===== config.mk =====
export PLATFORM = ihp-sg13g2
export DESIGN_NAME = thumb_fetch
export DESIGN_NICKNAME = d
export VERILOG_FILES = /design/src/rtl/thumb_pkg.sv /design/src/rtl/hw_fifo.sv /design/src/rtl/thumb_fetch.sv
export SDC_FILE = /design/constraint.sdc
export NUM_CORES = 1
export LEC_CHECK = 0
export ABC_AREA = 1
export BUFFER_PORTS_ARGS = -buffer_cell sg13g2_buf_4
export CAP_MARGIN = 0
export CORE_UTILIZATION = 60
export CTS_CLUSTER_DIAMETER = 120
export DETAILED_ROUTE_END_ITERATION = 7
export PLACE_DENSITY_LB_ADDON = 0.08
export SETUP_SLACK_MARGIN = 0.5
export SLEW_MARGIN = 20
export SYNTH_ARGS = -nofsm -noshare
export SYNTH_HDL_FRONTEND = slang
export SYNTH_SLANG_ARGS = --single-unit

===== constraint.sdc =====
create_clock -name sck -period 5.35 [get_ports sck]
set_input_delay 1.07 -clock sck [delete_from_list [all_inputs] [get_ports sck]]
set_output_delay 1.07 -clock sck [all_outputs]
set_load 0.005 [all_outputs]

===== src/rtl/thumb_pkg.sv =====
// Shared definitions for the Thumb fetch front end and execute core.
package thumb_pkg;

    localparam int HW_W   = 16;
    localparam int WORD_W = 32;

    // Register-file indices shared with the executor.
    localparam int REG_LR = 14;
    localparam int REG_PC = 15;

    typedef enum logic [1:0] {
        F_IDLE,
        F_WAIT,
        F_DROP
    } fetch_state_t;

    function automatic logic [WORD_W-1:0] word_align(input logic [WORD_W-1:0] pc);
        return pc & ~32'h0000_0003;
    endfunction

endpackage


===== src/rtl/hw_fifo.sv =====
// Halfword buffer: up to two pushes and one pop per cycle, each entry tagged with pc[31:1].
module hw_fifo
    import thumb_pkg::*;
#(
    parameter int unsigned DEPTH = 4,
    localparam int unsigned ENTRY_W = WORD_W - 1 + HW_W,
    localparam int unsigned AW = $clog2(DEPTH),
    localparam int unsigned CW = $clog2(DEPTH + 1)
) (
    input  logic               clk,
    input  logic               rst,
    input  logic               flush,
    input  logic [1:0]         push,
    input  logic [ENTRY_W-1:0] push_data0,
    input  logic [ENTRY_W-1:0] push_data1,
    input  logic               pop,
    output logic [ENTRY_W-1:0] head,
    output logic [CW-1:0]      count,
    output logic [CW-1:0]      free
);

    logic [ENTRY_W-1:0] mem [DEPTH];
    logic [AW-1:0]      rd_ptr;
    logic [AW-1:0]      wr_ptr;
    logic [CW-1:0]      cnt;

    // push_data0 always lands first so the lower-address halfword leaves first.
    always_ff @(posedge clk) begin
        if (rst) begin
            for (int unsigned i = 0; i < DEPTH; i++) begin
                mem[i] <= '0;
            end
            rd_ptr <= '0;
            wr_ptr <= '0;
            cnt    <= '0;
        end else if (flush) begin
            rd_ptr <= '0;
            wr_ptr <= '0;
            cnt    <= '0;
        end else begin
            if (push != 2'd0) begin
                mem[wr_ptr] <= push_data0;
            end
            if (push == 2'd2) begin
                mem[wr_ptr + AW'(1)] <= push_data1;
            end
            wr_ptr <= wr_ptr + AW'(push);
            rd_ptr <= rd_ptr + AW'(pop);
            cnt    <= cnt + CW'(push) - CW'(pop);
        end
    end

    assign head  = mem[rd_ptr];
    assign count = cnt;
    assign free  = CW'(DEPTH) - cnt;

endmodule


===== src/rtl/thumb_fetch.sv =====
// Thumb instruction fetch: word requests to memory, halfword stream to the executor,
// with branch redirect flushing the buffer and dropping any in-flight reply.
module thumb_fetch
    import thumb_pkg::*;
#(
    parameter int unsigned DEPTH    = 4,
    parameter logic [31:0] RESET_PC = 32'h0000_0000
) (
    input  logic        sck,
    input  logic        rst,
    output logic        mem_req,
    output logic [31:0] mem_addr,
    input  logic        mem_ack,
    input  logic [31:0] mem_rdata,
    output logic [15:0] cmd,
    output logic [31:0] cmd_pc,
    output logic        cmd_valid,
    input  logic        cmd_ready,
    input  logic        redirect,
    input  logic [31:0] redirect_pc
);

    localparam int unsigned ENTRY_W = WORD_W - 1 + HW_W;
    localparam int unsigned CW      = $clog2(DEPTH + 1);
    localparam int unsigned NW      = CW + 1;

    fetch_state_t       state;
    logic [31:0]        fetch_pc;
    logic               skip_lo;
    logic [31:0]        redirect_word;
    logic               data_ack;
    logic [1:0]         push;
    logic               pop;
    logic [ENTRY_W-1:0] lo_entry;
    logic [ENTRY_W-1:0] hi_entry;
    logic [ENTRY_W-1:0] push_data0;
    logic [ENTRY_W-1:0] head;
    logic [CW-1:0]      count;
    logic [CW-1:0]      free;
    logic [NW-1:0]      free_next;
    logic               issue_ok;

    assign redirect_word = word_align(redirect_pc);
    assign data_ack      = (state == F_WAIT) && mem_ack && !redirect;
    assign push          = data_ack ? (skip_lo ? 2'd1 : 2'd2) : 2'd0;
    assign pop           = cmd_valid & cmd_ready;
    assign lo_entry      = {fetch_pc[31:2], 1'b0, mem_rdata[15:0]};
    assign hi_entry      = {fetch_pc[31:2], 1'b1, mem_rdata[31:16]};
    assign push_data0    = skip_lo ? hi_entry : lo_entry;

    // Room for a whole word after this cycle's push and pop; one request in flight at most.
    assign free_next = {1'b0, free} + NW'(pop) - NW'(push);
    assign issue_ok  = free_next >= NW'(2);

    assign cmd_valid = (count != '0);
    assign cmd       = head[HW_W-1:0];
    assign cmd_pc    = {head[ENTRY_W-1:HW_W], 1'b0};

    hw_fifo #(
        .DEPTH (DEPTH)
    ) u_buf (
        .clk        (sck),
        .rst        (rst),
        .flush      (redirect),
        .push       (push),
        .push_data0 (push_data0),
        .push_data1 (hi_entry),
        .pop        (pop),
        .head       (head),
        .count      (count),
        .free       (free)
    );

    always_ff @(posedge sck) begin
        if (rst) begin
            state    <= F_IDLE;
            mem_req  <= 1'b0;
            mem_addr <= word_align(RESET_PC);
            fetch_pc <= word_align(RESET_PC);
            skip_lo  <= RESET_PC[1];
        end else begin
            unique case (state)
                F_IDLE: begin
                    if (redirect) begin
                        fetch_pc <= redirect_word;
                        skip_lo  <= redirect_pc[1];
                        mem_req  <= 1'b1;
                        mem_addr <= redirect_word;
                        state    <= F_WAIT;
                    end else if (issue_ok) begin
                        mem_req  <= 1'b1;
                        mem_addr <= fetch_pc;
                        state    <= F_WAIT;
                    end
                end
                F_WAIT: begin
                    if (redirect) begin
                        fetch_pc <= redirect_word;
                        skip_lo  <= redirect_pc[1];
                        if (mem_ack) begin
                            mem_req <= 1'b0;
                            state   <= F_IDLE;
                        end else begin
                            state <= F_DROP;
                        end
                    end else if (mem_ack) begin
                        skip_lo  <= 1'b0;
                        fetch_pc <= fetch_pc + 32'd4;
                        if (issue_ok) begin
                            mem_addr <= fetch_pc + 32'd4;
                        end else begin
                            mem_req <= 1'b0;
                            state   <= F_IDLE;
                        end
                    end
                end
                F_DROP: begin
                    // Request stays up until acked; its data is never used.
                    if (redirect) begin
                        fetch_pc <= redirect_word;
                        skip_lo  <= redirect_pc[1];
                        if (mem_ack) begin
                            mem_req <= 1'b0;
                            state   <= F_IDLE;
                        end
                    end else if (mem_ack) begin
                        if (issue_ok) begin
                            mem_addr <= fetch_pc;
                            state    <= F_WAIT;
                        end else begin
                            mem_req <= 1'b0;
                            state   <= F_IDLE;
                        end
                    end
                end
                default: begin
                    mem_req <= 1'b0;
                    state   <= F_IDLE;
                end
            endcase
        end
    end

endmodule


==> key figures, run 1 <==
Worst setup path
  • R2R setup slack: 2.00 ns
  • CP startpoint kind: input port
  • Worst Path Arrival: 3.81 ns
  • Worst R2R Start: fetch_pc[2]$_SDFFE_PP0P_
  • Crit path kind: in2reg
  • Depth of the most critical reg-to-reg path: 16
  • CP Capture Type: flip-flop
  • Crit path required time: 5.53 ns
  • CP max FO: 8
  • R2r endpoint: fetch_pc[31]$_SDFFE_PP0P_

Worst hold path
  • Hold Path Depth: 2
  • Hold Path Sink: u_buf.mem[3][25]$_DFFE_PP_
  • Min-Delay Startpoint: fetch_pc[10]$_SDFFE_PP0P_
  • Class of the worst hold path: reg2reg

Timing
  • Fin. max-slew vios: 0
  • Pins over their fanout limit: 0
  • Hold_ws: 0.276 ns
  • Top achievable clock speed: 276 MHz
  • Worst slew margin: 0.786
  • Post-layout min period: 3.63 ns
  • Final setup viols: 0
  • Worst Tran Pin Value: 0.536 ns
  • Clk_skew: 0.00821 ns
  • Tcrit/Tclk final: 0.678
  • Fin. Hold Viols: 0
  • Final setup TNS: 0 ns
  • RSZ-0062 raised after global routing: no

Global routing
  • Total global-route track usage: 0.122
  • Antenna violations before repair: 0
  • GR Overflow Total: 0
  • First-pass GRT wire length: 85.8 mm
  • Pin count of the biggest net entering global routing: 9
  • Vias in the first global route: 13200

Clock tree
  • Deepest clock path buffer count: 3
  • CTS tree: built
  • Root buf cell: buf_8
  • H-tree depth: 3
  • Clk slew on worst S/H paths: 0.03 ns
  • Hold buffer count at CTS: 0
  • Skew-Pair Late Insertion Delay: 0.31 ns
  • Clock sink total: 261
  • Number of setup buffers added after CTS: 0
  • Clock buffer count from CTS: 42
  • Post-cts resize count: 0

Cells and area
  • Final Cell Area: 31800 um^2
  • Register area: 12800 um^2
  • N_diodes: 0
  • Share of cells above drive strength 1: 0.0927
  • Fillcell total: 1882
  • Area of the multi-input gates: 10800 um^2
  • Fin cells: 2275
  • Area Growth Syn to Fin: 24.6%
  • Layout net count: 2338

Pwr
  • Pleak: 830 nW
  • Power per Cell Area: 185 nW/um^2
  • Worst vdd ir: 0.00774 V
  • Overall power: 5.89 mW

Floorplanning
  • Die height: 241 um
  • Die area: 58200 um^2
  • N_taps: 0
  • Row count: 54
  • Core ar.: 41900 um^2
  • DIE WIDTH: 241 um
  • Initial Util: 0.608
  • # IOs: 151

Placement
  • PortBufs: 148
  • Cell Count Post-Placement: 2225
  • Dpl hpwl: 42.9 mm
  • Placed Area: 29700 um^2
  • Routability cong.: 0.540

Detailed routing
  • ANT nets after route: 0
  • Routed wire per std cell: 23.8 um
  • Via/cell ratio: 5.91
  • Final WL: 54.0 mm
  • 1st-iter DRT viols: 903
  • Drt drc: 0
  • Routed vias: 13500
  • First-pass DRT Iterations: 5

Synthesis
  • Yosys Warn Count: 1
  • Syn Inst Count: 1787
  • Post-Syn Area per Cell: 14.3 um^2
  • Post-synth design cell area: 25500 um^2
  • Sequential area share after synthesis: 0.502
  • Seq cells post-synth: 261
  • Synth cell types: 28

Outcome
  • Status: finished, final reports clean

Flow run
  • Max cap viols: 0
## power breakdown
group	total (mW)	internal (mW)	switching, mW
sequential	3.00	2.90	0.0994
clock	1.81	1.22	0.591
combinational	1.08	0.415	0.661
total	5.89	4.54	1.35
## critical path: stages
cell      delay, ns
buf_4          0.08
nand2_1        0.13
nor2_1         0.14
inv_1          0.08
nor2_1         0.18
nor2_1         0.11
nand3b_1       0.16
o21ai_1        0.08
nand2b_1       0.11
nand2_1        0.07
xnor2_1        0.10
nand2_1        0.14
inv_1          0.08
nor2_1         0.07
inv_1          0.06
nand2_1        0.04
nand2_1        0.13
inv_1          0.13
buf_1          0.16
buf_1          0.15
buf_1          0.18
buf_1          0.19
o21ai_1        0.10
a21oi_1        0.08
## layout make-up
type | count | area share
Inverter | 151 | 0.0260
Multi-Input combinational cell | 1232 | 0.341
Clock buffer | 50 | 0.0645
Timing Repair Buffer | 319 | 0.107
Tie cell | 262 | 0.0598
Sequential cell | 261 | 0.402
## synth_stat cells
master / n / area, um^2
tielo: 1 / 7.26
a21oi_2: 2 / 29.0
nor3_1: 11 / 99.8
tiehi: 1 / 7.26
buf_4: 1 / 14.5
nand3b_1: 1 / 12.7
nor2_2: 1 / 10.9
nand2b_1: 24 / 218
a21oi_1: 211 / 1910
buf_8: 1 / 23.6
nand3_1: 29 / 263
nor2_1: 76 / 552
o21ai_1: 213 / 1930
dfrbpq_1: 261 / 12800
and2_1: 8 / 72.6
xnor2_1: 20 / 290
nor3_2: 6 / 98.0
a22oi_1: 123 / 1330
a221oi_1: 35 / 508
xor2_1: 2 / 29.0
inv_1: 149 / 811
nand2_2: 2 / 21.8
inv_2: 2 / 14.5
a21o_1: 2 / 25.4
buf_1: 139 / 1010
nand2_1: 454 / 3290
nor2b_1: 9 / 81.6
nand4_1: 3 / 32.7
## worst max path at each step
stage	startpoint	end	slack, ns	depth (start not counted)
2_1_floorplan	mem_ack	mem_addr[7]$_SDFFE_PP0P_	2.33	22
3_3_place_gp	mem_ack	mem_addr[4]$_SDFFE_PP0P_	1.59	24
3_5_place_dp	mem_ack	mem_addr[4]$_SDFFE_PP0P_	1.47	24
4_1_cts	mem_ack	mem_addr[5]$_SDFFE_PP0P_	1.76	24
5_1_grt	mem_ack	mem_addr[4]$_SDFFE_PP0P_	1.42	24
6_report	mem_ack	mem_addr[5]$_SDFFE_PP0P_	1.72	24
## metal layers
| metal | vias up | wire length, um | global-route usage |
|---|---|---|---|
| Metal4 | 5 | 2060 | 0.000376 |
| Metal5 | - | 49 | 0 |
| Metal2 | 6087 | 27300 | 0.301 |
| Metal1 | 6931 | - | - |
| Metal3 | 433 | 24700 | 0.198 |
## state kept, by name (all words and copies together) (netlist names)
register	cells
fetch_pc	30
mem_addr	32
skip_lo	1
u_buf.rd_ptr	2
u_buf.count	3
mem_req	1
state	2
u_buf.wr_ptr	2
u_buf.mem	188
## layout by cell type (no fill, tap or decap)
cell type and n:
a21o_1 2, a21oi_1 211, a21oi_2 2, a221oi_1 35
a22oi_1 123, and2_1 8, buf_1 171, buf_16 40
buf_4 148, buf_8 10, dfrbpq_1 261, inv_1 149
inv_2 2, nand2_1 454, nand2_2 2, nand2b_1 24
nand3_1 29, nand3b_1 1, nand4_1 3, nor2_1 76
nor2_2 1, nor2b_1 9, nor3_1 11, nor3_2 6
o21ai_1 213, tiehi 261, tielo 1, xnor2_1 20
xor2_1 2
## kinds of logic (layout without fill, tap and decap cells)
kind of cell    Yosys count  in the layout  share of synthesized area
xor+xnor                 22             22                     0.0125
simple gates            624            624                      0.187
other cells               2            262                   0.000569
compound gates          586            586                      0.225
flops                   261            261                      0.502
buf+inv                 292            520                     0.0734
## metrics by stage
stage	utilization	setup slack [ns]
after CTS	0.758	1.76
after floorplan	-	2.33
after global placement	0.709	1.59
final	0.758	1.72
after detailed placement	0.709	1.47
after global routing	0.758	1.42
(Power assumes the default switching activity.)
==> inputs of run 2 (changes only) <==
--- a/config.mk
+++ b/config.mk
@@ -8,7 +8,7 @@
 export ABC_AREA = 1
 export BUFFER_PORTS_ARGS = -buffer_cell sg13g2_buf_4
 export CAP_MARGIN = 0
-export CORE_UTILIZATION = 60
+export CORE_UTILIZATION = 59
 export CTS_CLUSTER_DIAMETER = 120
 export DETAILED_ROUTE_END_ITERATION = 7
 export PLACE_DENSITY_LB_ADDON = 0.08
==> constraint.sdc (replaced) <==
create_clock -name sck -period 3.4 [get_ports sck]
set_input_delay 0.68 -clock sck [delete_from_list [all_inputs] [get_ports sck]]
set_output_delay 0.68 -clock sck [all_outputs]
set_load 0.005 [all_outputs]
==> key figures, run 2 (synthesized netlist as in run 1, its figures left out) <==
Timing
  • Final setup TNS: 0 ns (unchanged)
  • Final setup viols: 0 (unchanged)
  • Fin. Hold Viols: 0 (unchanged)
  • Worst slew margin: 0.796 (was 0.786)
  • Hold_ws: 0.276 ns (about the same)
  • RSZ-0062 raised after global routing: yes (was no)
  • Pins over their fanout limit: 0 (unchanged)
  • Post-layout min period: 2.76 ns
  • Clk_skew: 0.00476 ns (was 0.00821 ns)
  • Worst Tran Pin Value: 0.512 ns (was 0.536 ns)
  • Tcrit/Tclk final: 0.812
  • Fin. max-slew vios: 0 (unchanged)
  • Top achievable clock speed: 362 MHz

Worst setup path
  • Critical Path Stages: 18 (was 24)
  • CP max-delay cell: dfrbpq_2 (was buf_1)
  • Worst path top cell family by delay: simple AND/OR/NAND/NOR gates (unchanged)
  • CP startpoint kind: flip-flop (was input port)
  • CP dominant cell by count: nor3_2 (was nand2_1)
  • CP Capture Type: flip-flop (unchanged)
  • Crit path kind: reg2reg (was in2reg)
  • Depth of the most critical reg-to-reg path: 18 (was 16)
  • Max incr delay on CP: 0.22 ns (was 0.19 ns)
  • Cells along the critical path: nand2_2, nor3_2, nand4_1, nor3_2, nand4_1, nor3_2, nand4_1, buf_2, nor3_2, nand3_1, buf_4, nor3_2, nand3_1, nor3_2, nand3_1, nand2_1, nand2_2, a21oi_2 (was buf_4, nand2_1, nor2_1, inv_1, nor2_1, nor2_1, nand3b_1, o21ai_1, nand2b_1, nand2_1, xnor2_1, nand2_1, inv_1, nor2_1, inv_1, nand2_1, nand2_1, inv_1, buf_1, buf_1, buf_1, buf_1, o21ai_1, a21oi_1)
  • CP max FO: 5 (was 8)
  • Worst Path Arrival: 2.93 ns (was 3.81 ns)
  • Worst Path Buf+Inv: 2 (was 9)
  • Crit path required time: 3.57 ns (was 5.53 ns)

Detailed routing
  • 1st-iter DRT viols: 1189 (was 903)
  • Routed vias: 13700 (was 13500)
  • ANT nets after route: 0 (unchanged)
  • Routed wire per std cell: 24.3 um (was 23.8 um)
  • Drt drc: 0 (unchanged)
  • Via/cell ratio: 5.98 (was 5.91)
  • First-pass DRT Iterations: 5 (unchanged)
  • Final WL: 55.7 mm (was 54.0 mm)

Floorplanning
  • Die height: 243 um (was 241 um)
  • Die area: 59000 um^2 (was 58200 um^2)
  • Initial Util: 0.602 (was 0.608)
  • Row count: 54 (unchanged)
  • Core ar.: 42300 um^2 (was 41900 um^2)
  • N_taps: 0 (unchanged)
  • # IOs: 151 (unchanged)
  • DIE WIDTH: 243 um (was 241 um)

Outcome
  • Status: finished, final reports clean (unchanged)

Clock tree
  • Deepest clock path buffer count: 3 (unchanged)
  • Root buf cell: buf_8 (unchanged)
  • Clock buffer count from CTS: 42 (unchanged)
  • CTS tree: built (unchanged)
  • Clock sink total: 261 (unchanged)
  • Clk slew on worst S/H paths: 0.02 ns (was 0.03 ns)
  • Skew-Pair Late Insertion Delay: 0.30 ns (was 0.31 ns)
  • Hold buffer count at CTS: 0 (unchanged)
  • H-tree depth: 3 (unchanged)

Flow run
  • Max cap viols: 0 (unchanged)

Cells and area
  • Commonest cells after routing, fill and taps aside: nand2_1, tiehi, dfrbpq_1 (was nand2_1, dfrbpq_1, tiehi)
  • Biggest regs: u_buf.mem: 188 flops, mem_addr: 32 flops, fetch_pc: 30 flops (unchanged)
  • Layout net count: 2355 (was 2338)
  • Area Growth Syn to Fin: 25.3% (was 24.6%)
  • Biggest register: u_buf.mem (unchanged)
  • Max reg flops: 188 (unchanged)
  • Share of cells above drive strength 1: 0.0999 (was 0.0927)
  • Commonest non-fill, non-tap cell in the layout: nand2_1 (unchanged)
  • Fillcell total: 1927 (was 1882)
  • N_diodes: 0 (unchanged)

Pwr
  • Power per Cell Area: 292 nW/um^2 (was 185 nW/um^2)
  • Worst vdd ir: 0.0102 V (was 0.00774 V)
  • Pleak: 845 nW (was 830 nW)

Global routing
  • Vias in the first global route: 13200 (about the same)
  • Pin count of the biggest net entering global routing: 9 (unchanged)
  • GR Overflow Total: 0 (unchanged)
  • First-pass GRT wire length: 86.3 mm (was 85.8 mm)
  • Antenna violations before repair: 0 (unchanged)
  • Total global-route track usage: 0.122 (about the same)

Worst hold path
  • Hold Path Depth: 2 (unchanged)
  • Class of the worst hold path: reg2reg (unchanged)

Placement
  • Dpl hpwl: 43.6 mm (was 42.9 mm)
  • Routability cong.: 0.537 (was 0.540)
  • PortBufs: 148 (unchanged)
run 2: changes by cell type in the layout (fill, tap and decap cells not counted), sizes merged:
cell | before | now
buf | 369 | 386
run 2: worst paths after layout:
path	start	endpoint	slack (ns)
max reg2reg	fetch_pc[2]$_SDFFE_PP0P_	mem_addr[31]$_SDFFE_PP0P_	0.64
min	mem_addr[1]$_SDFFE_PP0P_	mem_addr[1]$_SDFFE_PP0P_	0.28
max	fetch_pc[2]$_SDFFE_PP0P_	mem_addr[31]$_SDFFE_PP0P_	0.64
min reg2reg	mem_addr[1]$_SDFFE_PP0P_	mem_addr[1]$_SDFFE_PP0P_	0.28
run 2: routing by layer:
metal	routed length [um]	global-route usage	vias up
Metal2	27800	0.303	6157
Metal1	-	-	6969
Metal3	24700	0.192	583
Metal4	3170	0.00104	2
Metal5	9	0	-
run 2: through the flow:
step	instances	setup WS, ns	instance area [um^2]	power, mW	utilization
after floorplan	2047	0.773	27400	5.78	-
after global placement	2227	0.289	29700	6.38	0.703
after detailed placement	2227	0.181	29700	6.44	0.703
after CTS	2279	0.502	31800	9.28	0.752
after global routing	2292	0.454	32000	9.65	0.755
final	2292	0.640	32000	9.33	0.755
run 2: where the power goes:
part           internal [mW]  switching [mW]  total (mW)
combinational          0.673            1.08        1.75
sequential              4.57           0.157        4.73
clock                   1.92           0.932        2.85
total                   7.16            2.17        9.33
run 2: worst reg2reg max path, delay by kind of cell, from the launching register on:
kind,cells,stage delay [ns]
and+or+nand+nor,15,2.13
DFF,1,0.22
buffers and inverters,2,0.22
AOI/OAI and AO/OA,1,0.06
run 2: layout make-up:
cell class	instances	area, um^2	area share
Clock buffer	50	2050	0.0642
Inverter	151	829	0.0260
Multi-Input combinational cell	1232	10800	0.339
Sequential cell	261	12800	0.400
Tie cell	262	1900	0.0595
Timing Repair Buffer	336	3540	0.111
run 2: repair_timing:
action	4_1_cts	5_1_grt
endpoints found under the setup margin	11	32
setup buffers	2	13
gates resized for setup	2	12
pin swaps	1	15
cloned	0	0
